File: src/rtl/dt_infer_pkg.sv
// Shared definitions for the decision-tree inference engine: FSM states, derived widths,
// node-word field offsets and child-field decode.
package dt_infer_pkg;

  typedef enum logic [2:0] {StIdle, StFetch, StWait, StMac, StCmp, StDone} state_e;

  localparam int unsigned ChildMaxW = 32;
  localparam int unsigned ChildFw   = ChildMaxW + 1;

  typedef struct packed {
    logic                 leaf;
    logic [ChildMaxW-1:0] ptr;
  } child_t;

  function automatic int unsigned calc_acc_w(input int unsigned n_attr, input int unsigned attr_w,
                                             input int unsigned w_w);
    return attr_w + w_w + $clog2(n_attr);
  endfunction

  function automatic int unsigned calc_ptr_w(input int unsigned node_aw,
                                             input int unsigned class_w);
    return (node_aw > class_w) ? node_aw : class_w;
  endfunction

  function automatic int unsigned calc_node_w(input int unsigned n_attr, input int unsigned w_w,
                                              input int unsigned acc_w, input int unsigned ptr_w);
    return n_attr * w_w + acc_w + 2 * (ptr_w + 1);
  endfunction

  // Right child sits at bit 0; fields above it stack upward towards the weights.
  function automatic int unsigned left_off(input int unsigned ptr_w);
    return ptr_w + 1;
  endfunction

  function automatic int unsigned thr_off(input int unsigned ptr_w);
    return 2 * (ptr_w + 1);
  endfunction

  function automatic int unsigned w_off(input int unsigned ptr_w, input int unsigned acc_w);
    return 2 * (ptr_w + 1) + acc_w;
  endfunction

  // Field arrives zero-extended; the leaf flag is the bit just above the ptr_w-wide pointer.
  function automatic child_t decode_child(input logic [ChildMaxW:0] field,
                                          input int unsigned ptr_w);
    child_t               c;
    logic [ChildMaxW:0]   sh;
    logic [ChildMaxW-1:0] mask;
    sh     = field >> ptr_w;
    mask   = ~({ChildMaxW{1'b1}} << ptr_w);
    c.leaf = sh[0];
    c.ptr  = field[ChildMaxW-1:0] & mask;
    return c;
  endfunction

endpackage

File: src/rtl/dt_node_ram.sv
// Single-port synchronous node table: one-cycle read latency, a write takes the port that cycle.
module dt_node_ram #(
  parameter int unsigned AW = 5,
  parameter int unsigned DW = 8
) (
  input  logic          clk_i,
  input  logic          we_i,
  input  logic [AW-1:0] addr_i,
  input  logic [DW-1:0] wdata_i,
  output logic [DW-1:0] rdata_o
);

  localparam int unsigned Depth = 2 ** AW;

  logic [DW-1:0] mem_q [Depth];
  logic [DW-1:0] rdata_q;

  always_ff @(posedge clk_i) begin
    if (we_i) begin
      mem_q[addr_i] <= wdata_i;
    end else begin
      rdata_q <= mem_q[addr_i];
    end
  end

  assign rdata_o = rdata_q;

endmodule

File: src/rtl/dt_infer_engine.sv
// Oblique decision-tree walker: per node a serial MAC over the attributes, then a threshold branch.
// Optional o_path_len output enabled by defining DT_INFER_PATHLEN_EN.
module dt_infer_engine
  import dt_infer_pkg::*;
#(
  parameter int unsigned N_ATTR    = 4,
  parameter int unsigned ATTR_W    = 8,
  parameter int unsigned W_W       = 8,
  parameter int unsigned NODE_AW   = 5,
  parameter int unsigned CLASS_W   = 8,
  parameter int unsigned MAX_DEPTH = 16,
  localparam int unsigned ACC_W    = calc_acc_w(N_ATTR, ATTR_W, W_W),
  localparam int unsigned PTR_W    = calc_ptr_w(NODE_AW, CLASS_W),
  localparam int unsigned NODE_W   = calc_node_w(N_ATTR, W_W, ACC_W, PTR_W),
  localparam int unsigned STEP_W   = $clog2(MAX_DEPTH + 1)
) (
  input  logic                     clk,
  input  logic                     rst_n,
  input  logic                     i_cfg_we,
  input  logic [NODE_AW-1:0]       i_cfg_addr,
  input  logic [NODE_W-1:0]        i_cfg_data,
  input  logic                     i_valid,
  output logic                     o_ready,
  input  logic [N_ATTR*ATTR_W-1:0] i_attr,
  output logic                     o_valid,
  input  logic                     i_ready,
  output logic [CLASS_W-1:0]       o_class,
  output logic                     o_err,
  output logic                     o_busy
`ifdef DT_INFER_PATHLEN_EN
  ,
  output logic [STEP_W-1:0]        o_path_len
`endif
);

  localparam int unsigned IDX_W   = (N_ATTR > 1) ? $clog2(N_ATTR) : 1;
  localparam int unsigned L_OFF   = left_off(PTR_W);
  localparam int unsigned THR_OFF = thr_off(PTR_W);
  localparam int unsigned W_OFF   = w_off(PTR_W, ACC_W);
  localparam logic [STEP_W-1:0] MaxSteps = STEP_W'(MAX_DEPTH);
  localparam logic [IDX_W-1:0]  LastIdx  = IDX_W'(N_ATTR - 1);

  state_e                     state_q, state_d;
  logic [N_ATTR*ATTR_W-1:0]   attr_q, attr_d;
  logic [NODE_AW-1:0]         addr_q, addr_d;
  logic [NODE_W-1:0]          node_q, node_d;
  logic [ACC_W-1:0]           acc_q, acc_d;
  logic [IDX_W-1:0]           idx_q, idx_d;
  logic [STEP_W-1:0]          step_q, step_d;
  logic [CLASS_W-1:0]         class_q, class_d;
  logic                       err_q, err_d;

  logic                       ram_we;
  logic [NODE_AW-1:0]         ram_addr;
  logic [NODE_W-1:0]          ram_rdata;

  // Table writes only land while idle; a same-cycle accept then reads the fresh word.
  assign ram_we   = i_cfg_we && (state_q == StIdle);
  assign ram_addr = ram_we ? i_cfg_addr : addr_q;

  dt_node_ram #(
    .AW (NODE_AW),
    .DW (NODE_W)
  ) u_node_ram (
    .clk_i   (clk),
    .we_i    (ram_we),
    .addr_i  (ram_addr),
    .wdata_i (i_cfg_data),
    .rdata_o (ram_rdata)
  );

  logic [ATTR_W-1:0] attr_sel;
  logic [W_W-1:0]    w_sel;
  logic [ACC_W-1:0]  prod;

  always_comb begin
    attr_sel = '0;
    w_sel    = '0;
    for (int k = 0; k < N_ATTR; k++) begin
      if (idx_q == IDX_W'(k)) begin
        attr_sel = attr_q[k*ATTR_W +: ATTR_W];
        w_sel    = node_q[W_OFF + k*W_W +: W_W];
      end
    end
  end

  assign prod = ACC_W'(attr_sel) * ACC_W'(w_sel);

  logic [ACC_W-1:0] thr;
  logic             go_left;
  child_t           child;
  logic             unused_ptr;

  assign thr        = node_q[THR_OFF +: ACC_W];
  assign go_left    = (acc_q <= thr);
  assign child      = decode_child(ChildFw'(go_left ? node_q[L_OFF +: PTR_W+1]
                                                    : node_q[PTR_W:0]), PTR_W);
  assign unused_ptr = ^child.ptr;

  always_comb begin
    state_d = state_q;
    attr_d  = attr_q;
    addr_d  = addr_q;
    node_d  = node_q;
    acc_d   = acc_q;
    idx_d   = idx_q;
    step_d  = step_q;
    class_d = class_q;
    err_d   = err_q;
    unique case (state_q)
      StIdle: begin
        if (i_valid) begin
          attr_d  = i_attr;
          addr_d  = '0;
          acc_d   = '0;
          step_d  = '0;
          state_d = StFetch;
        end
      end
      StFetch: state_d = StWait;
      StWait: begin
        node_d  = ram_rdata;
        idx_d   = '0;
        state_d = StMac;
      end
      StMac: begin
        acc_d = acc_q + prod;
        idx_d = idx_q + 1'b1;
        if (idx_q == LastIdx) state_d = StCmp;
      end
      StCmp: begin
        step_d = step_q + 1'b1;
        if (child.leaf) begin
          class_d = child.ptr[CLASS_W-1:0];
          err_d   = 1'b0;
          state_d = StDone;
        end else if (step_d == MaxSteps) begin
          class_d = '0;
          err_d   = 1'b1;
          state_d = StDone;
        end else begin
          addr_d  = child.ptr[NODE_AW-1:0];
          acc_d   = '0;
          state_d = StFetch;
        end
      end
      StDone: begin
        if (i_ready) state_d = StIdle;
      end
      default: state_d = StIdle;
    endcase
  end

  always_ff @(posedge clk or negedge rst_n) begin
    if (!rst_n) begin
      state_q <= StIdle;
      attr_q  <= '0;
      addr_q  <= '0;
      node_q  <= '0;
      acc_q   <= '0;
      idx_q   <= '0;
      step_q  <= '0;
      class_q <= '0;
      err_q   <= 1'b0;
    end else begin
      state_q <= state_d;
      attr_q  <= attr_d;
      addr_q  <= addr_d;
      node_q  <= node_d;
      acc_q   <= acc_d;
      idx_q   <= idx_d;
      step_q  <= step_d;
      class_q <= class_d;
      err_q   <= err_d;
    end
  end

  assign o_ready = (state_q == StIdle);
  assign o_busy  = (state_q != StIdle);
  assign o_valid = (state_q == StDone);
  assign o_class = class_q;
  assign o_err   = err_q;

`ifdef DT_INFER_PATHLEN_EN
  assign o_path_len = step_q;
`endif

endmodule

File: config.mk
export PLATFORM = asap7
export DESIGN_NAME = dt_infer_engine
export DESIGN_NICKNAME = d
export VERILOG_FILES = /design/src/rtl/dt_infer_pkg.sv /design/src/rtl/dt_node_ram.sv /design/src/rtl/dt_infer_engine.sv
export SDC_FILE = /design/constraint.sdc
export NUM_CORES = 2
export LEC_CHECK = 0
export ABC_AREA = 1
export BUFFER_PORTS_ARGS = -buffer_cell BUFx2_ASAP7_75t_R
export CAP_MARGIN = 10
export CORE_MARGIN = 1
export CORE_UTILIZATION = 40
export CORNER = BC
export DETAILED_ROUTE_END_ITERATION = 12
export PLACE_DENSITY = 0.65
export SLEW_MARGIN = 20
export SYNTH_ARGS = -nofsm -noshare
export SYNTH_HDL_FRONTEND = slang
export SYNTH_HIERARCHICAL = 1
export SYNTH_MINIMUM_KEEP_SIZE = 0
export SYNTH_SLANG_ARGS = --single-unit
export TNS_END_PERCENT = 20
File: constraint.sdc
# times in ps, capacitances in fF
create_clock -name clk -period 890 [get_ports clk]
set_input_delay 178 -clock clk [delete_from_list [all_inputs] [get_ports clk]]
set_output_delay 178 -clock clk [all_outputs]
set_load 3 [all_outputs]
File: asap7_excerpts/config.mk
# Excerpt of asap7/config.mk
# The design's config.mk overrides what is set with ?=.
export DONT_USE_CELLS          = *x1p*_ASAP7* *xp*_ASAP7*
export DONT_USE_CELLS          += SDF* ICG*
export MIN_ROUTING_LAYER       ?= M2
export MIN_CLK_ROUTING_LAYER   ?= M4
export MAX_ROUTING_LAYER       ?= M7
File: asap7_excerpts/tech.lef
# Excerpt of asap7/lef/asap7_tech_1x_201209.lef
LAYER M2
  TYPE ROUTING ;
  DIRECTION HORIZONTAL ;
  WIDTH 0.018 ;
  PITCH 0.045 0.036 ;
END M2
LAYER M3
  TYPE ROUTING ;
  DIRECTION VERTICAL ;
  PITCH 0.036 ;
  WIDTH 0.018 ;
END M3
LAYER M4
  TYPE ROUTING ;
  DIRECTION HORIZONTAL ;
  PITCH 0.048 ;
  WIDTH 0.024 ;
END M4
LAYER M5
  TYPE ROUTING ;
  DIRECTION VERTICAL ;
  PITCH 0.048 ;
  WIDTH 0.024 ;
END M5
LAYER M6
  TYPE ROUTING ;
  DIRECTION HORIZONTAL ;
  PITCH 0.064 ;
  WIDTH 0.032 ;
END M6
LAYER M7
  TYPE ROUTING ;
  DIRECTION VERTICAL ;
  PITCH 0.064 ;
  WIDTH 0.032 ;
  TYPE ROUTING ;
  DIRECTION VERTICAL ;
END M7
# Excerpt of asap7/lef/asap7sc7p5t_28_R_1x_220121a.lef
SITE asap7sc7p5t
  CLASS CORE ;
  SIZE 0.054 BY 0.270 ;
END asap7sc7p5t
File: asap7_excerpts/setRC.tcl
# Excerpt of asap7/setRC.tcl
# Resistance in kohm and capacitance in fF, per um of wire. Final timing uses extracted values instead.
set_layer_rc -layer M2 -resistance 4.62311E-02 -capacitance 1.84542E-01
set_layer_rc -layer M3 -resistance 3.63251E-02 -capacitance 1.53955E-01
set_layer_rc -layer M4 -resistance 2.03083E-02 -capacitance 1.89434E-01
set_layer_rc -layer M5 -resistance 1.93005E-02 -capacitance 1.71593E-01
set_layer_rc -layer M6 -resistance 1.18619E-02 -capacitance 1.76146E-01
set_layer_rc -layer M7 -resistance 1.25311E-02 -capacitance 1.47030E-01
set_wire_rc -signal -resistance 3.23151E-02 -capacitance 1.73323E-01
set_wire_rc -clock -resistance 5.13971E-02 -capacitance 1.44549E-01
File: asap7_excerpts/cells.lib
/* An excerpt, not the whole library; the values are those that the flow read. It holds, for a
   selection of cell families, the type with the most total area after synthesis. Some cells of the
   worst setup path after synthesis are included. Delay tables are given for some arcs of that path,
   cut to the rows and columns near its slews and loads. Where several tables fit an arc's edges,
   the slowest sets its delay; tables that set no delay on this path are left out. All files have
   the units and conditions of the first. Other cells, attributes and tables are omitted. */
/* asap7/lib/NLDM/asap7sc7p5t_AO_RVT_FF_nldm_211120.lib.gz */
library (asap7sc7p5t_AO_RVT_FF_nldm_211120) {
  delay_model : table_lookup;
  capacitive_load_unit (1,ff);
  leakage_power_unit : "1pW";
  time_unit : "1ps";
  voltage_unit : "1V";
  nom_temperature : 0;
  nom_voltage : 0.77;
  operating_conditions (PVT_0P77V_0C) {
    process : 1;
    temperature : 0;
    voltage : 0.77;
  }
  lu_table_template (delay_template_7x7_x1) {
    variable_1 : input_net_transition;
    variable_2 : total_output_net_capacitance;
  }
  cell (AO21x1_ASAP7_75t_R) {
    area : 0.08748;
    leakage_power () {
      value : 82.0151;
    }
    pin (Y) {
      direction : output;
      function : "(A1 * A2) + (B)";
      timing () {
        related_pin : "B";
        timing_sense : positive_unate;
        timing_type : combinational;
        when : "(!A1 * A2)";
        cell_fall (delay_template_7x7_x1) {
          index_1 ("5, 10");
          index_2 ("0.72, 1.44, 2.88, 5.76");
          values ( \
            "14.9859, 17.1689, 20.9613, 27.8794", \
            "16.1007, 18.2854, 22.0666, 28.9953" \
          );
        }
      }
    }
    pin (A1) {
      direction : input;
      capacitance : 0.620008;
      rise_capacitance : 0.620008;
      fall_capacitance : 0.611597;
    }
    pin (A2) {
      direction : input;
      capacitance : 0.634173;
      rise_capacitance : 0.634173;
      fall_capacitance : 0.634001;
    }
    pin (B) {
      direction : input;
      capacitance : 0.634463;
      rise_capacitance : 0.626818;
      fall_capacitance : 0.634463;
    }
  }
}
/* asap7/lib/NLDM/asap7sc7p5t_INVBUF_RVT_FF_nldm_220122.lib.gz */
library (asap7sc7p5t_INVBUF_RVT_FF_nldm_211120) {
  lu_table_template (delay_template_7x7_x1) {
    variable_1 : input_net_transition;
    variable_2 : total_output_net_capacitance;
  }
  cell (BUFx12f_ASAP7_75t_R) {
    area : 0.26244;
    pin (Y) {
      direction : output;
      function : "A";
      timing () {
        related_pin : "A";
        timing_sense : positive_unate;
        timing_type : combinational;
        cell_fall (delay_template_7x7_x1) {
          index_1 ("10, 20, 40");
          index_2 ("11.52, 23.04, 46.08");
          values ( \
            "15.603, 18.5397, 23.7199", \
            "18.6264, 21.5805, 26.7748", \
            "23.0763, 26.1282, 31.413" \
          );
        }
      }
    }
    pin (A) {
      direction : input;
      capacitance : 2.60175;
      rise_capacitance : 2.60175;
      fall_capacitance : 2.59691;
    }
  }
  cell (INVx1_ASAP7_75t_R) {
    area : 0.04374;
    leakage_power () {
      value : 32.6162;
    }
    pin (Y) {
      direction : output;
      function : "!A";
    }
    pin (A) {
      direction : input;
      capacitance : 0.683716;
      rise_capacitance : 0.683678;
      fall_capacitance : 0.683716;
    }
  }
}
/* asap7/lib/NLDM/asap7sc7p5t_OA_RVT_FF_nldm_211120.lib.gz */
library (asap7sc7p5t_OA_RVT_FF_nldm_211120) {
  lu_table_template (delay_template_7x7_x1) {
    variable_1 : input_net_transition;
    variable_2 : total_output_net_capacitance;
  }
  cell (OAI21x1_ASAP7_75t_R) {
    area : 0.11664;
    pin (Y) {
      direction : output;
      function : "(!A1 * !A2) + (!B)";
      timing () {
        related_pin : "A2";
        timing_sense : negative_unate;
        timing_type : combinational;
        cell_fall (delay_template_7x7_x1) {
          index_1 ("10, 20");
          index_2 ("0.72, 1.44");
          values ( \
            "7.03989, 8.62288", \
            "8.36556, 10.1542" \
          );
        }
      }
    }
    pin (A1) {
      direction : input;
      capacitance : 1.23921;
      rise_capacitance : 1.23921;
      fall_capacitance : 1.22492;
    }
    pin (A2) {
      direction : input;
      capacitance : 1.07892;
      rise_capacitance : 1.07761;
      fall_capacitance : 1.07892;
    }
    pin (B) {
      direction : input;
      capacitance : 1.37889;
      rise_capacitance : 1.37827;
      fall_capacitance : 1.37889;
    }
  }
}
/* asap7/lib/NLDM/asap7sc7p5t_SIMPLE_RVT_FF_nldm_211120.lib.gz */
library (asap7sc7p5t_SIMPLE_RVT_FF_nldm_250407) {
  lu_table_template (delay_template_7x7) {
    variable_1 : input_net_transition;
    variable_2 : total_output_net_capacitance;
  }
  cell (FAx1_ASAP7_75t_R) {
    area : 0.20412;
    pin (CON) {
      direction : output;
      function : "(!A * !B) + (!A * !CI) + (!B * !CI)";
      timing () {
        related_pin : "B";
        timing_sense : negative_unate;
        timing_type : combinational;
        when : "(A * !CI)";
        cell_fall (delay_template_7x7) {
          index_1 ("20, 40, 80");
          index_2 ("0.72, 1.44, 2.88");
          values ( \
            "16.4631, 19.5495, 25.5166", \
            "20.6092, 24.6017, 31.4497", \
            "25.8589, 31.0732, 40.0173" \
          );
        }
      }
    }
    pin (SN) {
      direction : output;
      function : "(A * B * !CI) + (A * !B * CI) + (!A * B * CI) + (!A * !B * !CI)";
    }
    pin (A) {
      direction : input;
      capacitance : 2.04328;
      rise_capacitance : 2.04328;
      fall_capacitance : 2.0414;
    }
    pin (B) {
      direction : input;
      capacitance : 2.24198;
      rise_capacitance : 2.23871;
      fall_capacitance : 2.24198;
    }
    pin (CI) {
      direction : input;
      capacitance : 1.65129;
      rise_capacitance : 1.64904;
      fall_capacitance : 1.65129;
    }
  }
  cell (NAND2x1_ASAP7_75t_R) {
    area : 0.08748;
    cell_leakage_power : 73.0228;
    leakage_power () {
      value : 73.0228;
    }
    pin (Y) {
      direction : output;
      function : "(!A) + (!B)";
    }
    pin (A) {
      direction : input;
      capacitance : 1.07898;
      rise_capacitance : 1.07898;
      fall_capacitance : 1.04531;
    }
    pin (B) {
      direction : input;
      capacitance : 1.08055;
      rise_capacitance : 1.07894;
      fall_capacitance : 1.08055;
    }
  }
  cell (NOR2x1_ASAP7_75t_R) {
    area : 0.08748;
    cell_leakage_power : 45.8729;
    leakage_power () {
      value : 45.8729;
    }
    pin (Y) {
      direction : output;
      function : "(!A * !B)";
      timing () {
        related_pin : "B";
        timing_sense : negative_unate;
        timing_type : combinational;
        cell_rise (delay_template_7x7) {
          index_1 ("10, 20, 40");
          index_2 ("0.72, 1.44");
          values ( \
            "7.35075, 9.4301", \
            "9.11875, 11.9025", \
            "11.4874, 15.1058" \
          );
        }
      }
    }
    pin (A) {
      direction : input;
      capacitance : 1.08944;
      rise_capacitance : 1.05275;
      fall_capacitance : 1.08944;
    }
    pin (B) {
      direction : input;
      capacitance : 1.10419;
      rise_capacitance : 1.10419;
      fall_capacitance : 1.10223;
    }
  }
}
/* asap7/lib/NLDM/asap7sc7p5t_SEQ_RVT_FF_nldm_220123.lib */
library (asap7sc7p5t_SEQ_RVT_FF_nldm_220123) {
  cell (DFFHQNx1_ASAP7_75t_R) {
    area : 0.2916;
    leakage_power () {
      value : 150.698;
    }
    pin (QN) {
      direction : output;
      function : "IQN";
    }
    pin (CLK) {
      direction : input;
      capacitance : 0.52201;
      rise_capacitance : 0.517449;
      fall_capacitance : 0.52201;
    }
    pin (D) {
      direction : input;
      capacitance : 0.62135;
      rise_capacitance : 0.62135;
      fall_capacitance : 0.619256;
    }
    ff (IQN,IQNN) {
      clocked_on : "CLK";
      next_state : "!D";
    }
  }
}
== After elaboration in Yosys (flattened, before gate mapping) ==
Memories as Yosys holds them, arrays and structs flattened. A register that Yosys moved wholly into a read port is not among the register bits.
Index checks and enable logic that the tools add are counted.

* Add/sub/neg operators: 3
* Bitwise logic cells: 0
* Divide/modulo/power cells: 0
* $mul: 1
* Equality and inequality tests: 14
* Reduce and logical (&&, ||, !) cells: 15
* $lt $le $gt $ge: 1
* Mux-type cells: 32
* Shift operators: 0

{| class="wikitable"
|+ Operators with widths
! cell !! number
|-
| two-way mux 8 bit || 10
|-
| two-way mux 18 bit || 3
|-
| case mux 18 bit (3 select lines) || 1
|-
| two-way mux 5 bit || 4
|-
| case mux 5 bit (2 select lines) || 2
|-
| adder 18 x 16 -> 18 bit || 1
|-
| <= comparator 18 bit || 1
|-
| case mux 3 bit (6 select lines) || 1
|-
| multiplier 8 x 8 -> 16 bit || 1
|-
| two-way mux 3 bit || 5
|-
| two-way mux 9 bit || 1
|-
| inequality test 2 bit, second input constant || 4
|-
| AND reduction 4 bit || 2
|-
| equality test 3 x 2 -> 1 bit, second input constant || 2
|-
| equality test 3 bit, second input constant || 2
|-
| AND reduction 2 bit || 3
|-
| nonzero test 2 bit || 3
|-
| nonzero test 3 bit || 2
|-
| adder 5 x 1 -> 5 bit, second input constant || 1
|-
| equality test 5 bit, second input constant || 1
|-
| equality test 2 bit, second input constant || 2
|-
| two-way mux 1 bit || 4
|-
| case mux 2 bit (2 select lines) || 1
|-
| equality test 3 x 1 -> 1 bit, second input constant || 1
|-
| other kinds (8) || 8
|}

* Bits in latches: 0
* Memories: 1
* Input bits: 110
* Word-level logic and storage cells: 76
* Register bits: 142
* Bits in read-only memories: 0
* Output and inout port bits: 12
* Bits in writable memories: 2176

{| class="wikitable"
|+ Memory list
! memory !! depth !! bits a word !! read ports !! clocked after Yosys merged registers in !! wr ports !! line !! text
|-
| u_node_ram.mem_q || 32 || 68 || 1 || 1 || 1 || dt_node_ram.sv:15 || <nowiki>logic [DW-1:0] mem_q [Depth];</nowiki>
|}

== Logic depth before layout (Yosys ltp) ==
* Depth in word-level cells: 8
* Depth in mapped cells: 27
* Gate-level depth less buffers: 25

== Modules after synthesis ==
The synthesis kept the hierarchy.

{| class="wikitable"
|+ Modules (own cells, without submodules)
! module !! area each (um2) !! cells each !! seq. area each (um2) !! instances
|-
| dt_node_ram || 1596.423 || 13488 || 654.350 || 1
|-
| dt_infer_engine || 149.460 || 1113 || 53.829 || 1
|}

== Worst setup path after synthesis ==
OpenSTA, ideal clock, no wires.

* Path type: reg-to-reg
* Start point: register idx_q[0]
* End point: register acc_q[17]
* Path buffers: 1
* Period minus slack after synthesis: 560.1 ps
* Library setup time: 15.7 ps
* Data required time: 874.3 ps
* Setup slack: 329.9 ps
* Cell stages (with the launch flop): 25
* Arrival: 544.4 ps
* Cell sequence: DFFASRHQNx1 > BUFx12f > NAND2x2 > INVx1 > AO22x1 > OAI22x1 > INVx1 > NAND2x1 > FAx1 > FAx1 > INVx1 > FAx1 > INVx1 > FAx1 > XNOR2x2 > INVx1 > AO21x1 > AO21x1 > AO221x1 > AO21x1 > AO21x1 > NOR2x1 > OAI21x1 > XOR2x2 > OAI22x1

* Cells in the longest elaborated chain, start to end: 8
* Elaborated cells between the ends (all ways): 15
* Those cells by class: add/sub: 1; mul: 1; eq/ne: 3; mux: 9; reduce/logical: 1

{| class="wikitable"
|+ RTL lines
! item !! line !! text
|-
| start, declared || dt_infer_engine.sv:48 || <nowiki>logic [IDX_W-1:0] idx_q, idx_d;</nowiki>
|-
| start signal, assigned || dt_infer_engine.sv:171 || <nowiki>idx_q <= idx_d;</nowiki>
|-
| zero test 2 bit || dt_infer_engine.sv:80 || <nowiki>if (idx_q == IDX_W'(k)) begin</nowiki>
|-
| two-way mux 8 bit (4 in series) || dt_infer_engine.sv:80 ||
|-
| multiplier 8 x 8 -> 16 bit * || dt_infer_engine.sv:87 || <nowiki>assign prod = ACC_W'(attr_sel) * ACC_W'(w_sel);</nowiki>
|-
| adder 18 x 16 -> 18 bit * || dt_infer_engine.sv:127 || <nowiki>acc_d = acc_q + prod;</nowiki>
|-
| case mux 18 bit (3 select lines) * || dt_infer_engine.sv:110 || <nowiki>unique case (state_q)</nowiki>
|-
| end signal, assigned || dt_infer_engine.sv:160 || <nowiki>acc_q <= '0;</nowiki>
|-
| end signal, assigned || dt_infer_engine.sv:170 || <nowiki>acc_q <= acc_d;</nowiki>
|-
| end, declared || dt_infer_engine.sv:47 || <nowiki>logic [ACC_W-1:0] acc_q, acc_d;</nowiki>
|}

Every way passes the cells marked *; elsewhere a longest branch is shown, timed or not.
A chain may end at the register's enable or synchronous reset.

== Final worst setup path ==
* Start point: register idx_q[1]
* End point: register acc_q[17]

The elaborated chain is that of the path after synthesis.

== The excerpt's cells in the synthesized netlist ==
{| class="wikitable"
|+ Instances and area
! library cell !! number !! area of all instances (um2)
|-
| DFFHQNx1 || 2244 || 654.350
|-
| NOR2x1 || 2278 || 199.279
|-
| AO21x1 || 2257 || 197.442
|-
| NAND2x1 || 1764 || 154.315
|-
| INVx1 || 2489 || 108.869
|-
| OAI21x1 || 375 || 43.740
|-
| FAx1 || 46 || 9.390
|-
| BUFx12f || 3 || 0.787
|-
| types not in the excerpt (41) || 3145 || 377.709
|-
| total || 14601 || 1745.882
|}

== Slew, load and delay along the worst setup path after synthesis ==
OpenSTA, ideal clock, no wires.

* Path type: reg-to-reg
* Clock arrival at the launching flip-flop: 0.0 ps

{| class="wikitable"
|+ Arc by arc
! library cell !! timing arc !! edge in and out !! input transition (ps) !! fanout !! load capacitance (fF) !! arc delay (ps)
|-
| DFFASRHQNx1 || CLK -> QN || rise -> fall || 0.0 || 1 || 2.60 || 44.0
|-
| BUFx12f || A -> Y || fall -> fall || 25.3 || 10 || 15.96 || 21.0
|-
| NAND2x2 || B -> Y || fall -> rise || 12.0 || 5 || 5.33 || 14.1
|-
| INVx1 || A -> Y || rise -> fall || 21.8 || 4 || 2.76 || 14.4
|-
| AO22x1 || B1 -> Y || fall -> fall || 18.1 || 1 || 1.20 || 23.4
|-
| OAI22x1 || A1 -> Y || fall -> rise || 10.5 || 5 || 6.04 || 22.7
|-
| INVx1 || A -> Y || rise -> fall || 44.8 || 4 || 3.33 || 20.7
|-
| NAND2x1 || B -> Y || fall -> rise || 26.0 || 1 || 2.24 || 16.8
|-
| FAx1 || B -> CON || rise -> fall || 20.4 || 1 || 2.04 || 22.2
|-
| FAx1 || CON -> SN || fall -> rise || 32.7 || 1 || 1.65 || 20.2
|-
| FAx1 || CI -> SN || rise -> fall || 44.0 || 1 || 0.68 || 36.0
|-
| INVx1 || A -> Y || fall -> rise || 25.7 || 1 || 2.24 || 15.4
|-
| [2 not listed] || -- || -- || -- || -- || -- || --
|-
| FAx1 || B -> SN || rise -> rise || 18.3 || 2 || 2.12 || 45.1
|-
| XNOR2x2 || B -> Y || rise -> rise || 48.4 || 2 || 1.74 || 29.5
|-
| INVx1 || A -> Y || rise -> fall || 10.7 || 3 || 2.26 || 10.1
|-
| AO21x1 || A2 -> Y || fall -> fall || 13.5 || 1 || 0.63 || 15.5
|-
| AO21x1 || B -> Y || fall -> fall || 7.1 || 2 || 1.45 || 17.7
|-
| AO221x1 || B2 -> Y || fall -> fall || 10.7 || 2 || 1.61 || 24.1
|-
| AO21x1 || A1 -> Y || fall -> fall || 13.1 || 3 || 2.14 || 20.7
|-
| AO21x1 || A1 -> Y || fall -> fall || 13.9 || 2 || 2.02 || 20.6
|-
| NOR2x1 || B -> Y || fall -> rise || 13.3 || 1 || 1.08 || 9.1
|-
| OAI21x1 || A2 -> Y || rise -> fall || 11.7 || 1 || 1.00 || 7.9
|-
| XOR2x2 || A -> Y || fall -> fall || 10.2 || 1 || 1.10 || 19.8
|-
| OAI22x1 || B1 -> Y || fall -> rise || 7.7 || 1 || 0.62 || 9.5
|}

* Arrival: 544.4 ps
* Data required time: 874.3 ps
* Setup slack: 329.9 ps

==> results.yml <==
timing:
  final-hold-violation-count: 0
  fin_skew_ps: 11.73
  fin_tns_setup_ps: 0
  period_needed_ps: 727.1
  max_freq_mhz: 1375
  relSlewSlack: 0.1896
  rsz0062_at_grt: "no"
  final_min_period_over_clock_period: 0.8170
  maxSlewViolCount: 0
  holdWs_ps: 38.82
  tightest_slew_ps: 259.3
  final-setup-viol-count: 0
grt:
  grt_use_m2: 0.2559
  grt_use_m4: 0.02517
  grt_pass1_wl_microns: 58430
  m3_usage: 0.1988
  overflow: 0
  gr-usage-all-layers: 0.1007
  grt_pass1_vias: 97390
  busiest_layer: "M2"
  grt_max_degree: 94
floorplan:
  die-width_microns: 68.07
  dieArea_sq_um: 4633
  coreArea_sq_um: 4347
  die_h_microns: 68.07
  num_rows: 244
  pin_count: 122
  start_util: 0.4016
routing:
  firstDrtPassIters: 6
  routed_wl_microns: 39970
  drc: 0
  viasPerCell: 7.574
  ant_nets: 0
  wl_per_cell_microns: 2.654
  drt_iter0_drc: 2215
  vias: 114100
worst_setup_path:
  path_cells: "NAND2x2, INVx1, AO22x1, OAI22x1, INVx1, NAND2x1, FAx1, FAx1, INVx1, FAx1, INVx1, FAx1, XNOR2x2, INVx1, AO21x1, AO21x1, AO221x1, AO21x1, AO21x1, NOR2x1, OAI21x1, XOR2x2, OAI22x1"
  required_ps: 970
  slowest_stage: "DFFASRHQNx1"
  cp-start-kind: "flop"
  crit_arrival_ps: 807
  cpMostUsedCell: "INVx1"
  crit_fanout: 15
  slowest_delay_ps: 107
  cp-startpoint: "idx_q[1]"
  end_kind: "flop"
  critPathKind: "flop to flop"
  r2r_start: "idx_q[1]"
layout:
  final_cells: 15060
  stdcell_area_sq_um: 1811
  areaGrowthSynthToFinish_pct: 3.730
  nNetsFinal: 14380
  drive_above_1_share: 0.07154
  diodes: 0
  layout_common_cells: "INVx1, NOR2x1, AO21x1"
  mostFrequentLayoutCell: "INVx1"
cts:
  post_cts_resize_count: 0
  cts_tree: "done"
  cts-root-buf: "BUFx16f"
  cts_made_buffers: 135
  clkSlewWorstSetupHoldPaths_ps: 17
  cts-htree-levels: 4
  post-cts-setup-buffers: 0
  clockBufferDepth: 4
  ctsHoldBuffers: 0
  insertion_delay_ps: 100
  cts_sinks: 2386
power:
  p_leak_nw: 1172
  peakVddDrop_uv: 23560
  p_per_area_nw_per_um2: 9278
yosys:
  netlist_instances: 14600
  synth_warnings: 33
  ys_ff_latch: 2386
  synth-simple-area-share: 0.2247
  synth_area_leader_cell: "DFFHQNx1"
  synth_fa_ha_area_frac: 0.006130
  syn_area_sq_um: 1746
  synthFlopType: "DFFHQNx1"
  synth_top_area_frac: 0.3748
  synth_xor_area_frac: 0.004935
  yosysSeqAreaShare: 0.4056
  synth_comb_area_leader: "compound AO/OA/AOI/OAI gates"
  ys_async_sr_fraction: 0.05951
  avgSynthCellArea_sq_um: 0.1196
  ys_types: 49
  synth_compound_area_frac: 0.2471
  synth_area_leaders: "DFFHQNx1, NOR2x1, AO21x1, NAND2x1, INVx1"
place:
  gp_congestion: 0.5755
  dp_cells: 14790
  dp_hpwl_microns: 24710
  dpl_cell_area_sq_um: 1730
  portBuffers: 121
job:
  maxCapViolations: 0
worst_hold_path:
  worst_hold_path_type: "flop to flop"
  worstHoldStart: "o_class[5]"
run_status:
  status: "finished clean"
-- critical path, delay by kind of cell (launching register included) --
kind	cells	cell delay [ps]
buffers and inverters	5	96
xor gates and xnor gates	2	50
DFF	1	107
AOI/OAI and AO/OA	9	178
adders and majority gates	4	168
and+or+nand+nor	3	100
-- metrics by stage --
stage / power, W / utilization / worst slack (ps)
after global routing: 0.01728 / 0.4166 / 137.9
after floorplan: 0.01228 / - / 329.9
after CTS: 0.01681 / 0.4150 / 170.4
after global placement: 0.01302 / 0.3978 / 181.5
after detailed placement: 0.01300 / 0.3980 / 173.2
final: 0.01680 / 0.4166 / 162.9
-- sequential cells by signal, summed over array words and instances (netlist names) --
signal,cells
o_err,1
attr_q,32
state_q,3
u_node_ram/rdata_o,68
idx_q,2
u_node_ram/mem_q,2176
addr_q,5
o_class,8
acc_q,18
node_q,68
step_q,5
-- report_power, final --
| group | internal [W] | total (W) | switching [W] |
|---|---|---|---|
| logic | 0.00323 | 0.00786 | 0.00463 |
| clock network | 0.00234 | 0.00388 | 0.00154 |
| registers | 0.00480 | 0.00507 | 0.000267 |
-- cells in the mapped netlist, types with 78 or more instances --
| cell type | instances |
|---|---|
| NOR3x1 | 78 |
| INVx1 | 2489 |
| OAI21x1 | 375 |
| AND2x2 | 116 |
| DFFASRHQNx1 | 142 |
| NOR2x1 | 2278 |
| AO21x1 | 2257 |
| BUFx3 | 114 |
| AOI21x1 | 899 |
| DFFHQNx1 | 2244 |
| NAND2x1 | 1764 |
| BUFx2 | 935 |
| AOI22x1 | 411 |
-- logic make-up after synthesis --
group | count (synthesis)
flops | 2386
other cells | 1
simple gates | 4377
buf+inv | 3602
fa+ha+maj | 56
xor+xnor | 53
compound gates | 4126
-- area by class of cell --
cell class,count,area (sq um)
clock buffer,207,69.63
tie,142,6.211
timing repair buffer,448,46.48
fill,21540,2536
multi-input combinational,8612,844.6
inverter,2502,110.2
clock inverter,30,4.287
sequential,2386,708.2
tap,734,21.40
-- layer usage --
layer,share of wire,wire length (microns)
M2,0.41,16540
M3,0.46,18560
M4,0.11,4295
M5,0.014,570
M6,0,0
M7,0,0
-- path summary, 6_finish.rpt --
| path | to | slack, ps | cells after the start |
|---|---|---|---|
| max | acc_q[17] | 163 | 23 |
| min | o_class[5] | 39 | 1 |
| max reg2reg | acc_q[17] | 163 | 23 |
| min reg2reg | o_class[5] | 39 | 1 |
| max in group asynchronous | node_q[5] | 650 | 2 |
| min in group asynchronous | attr_q[14] | 94 | 1 |
(Power assumes the default switching activity.)
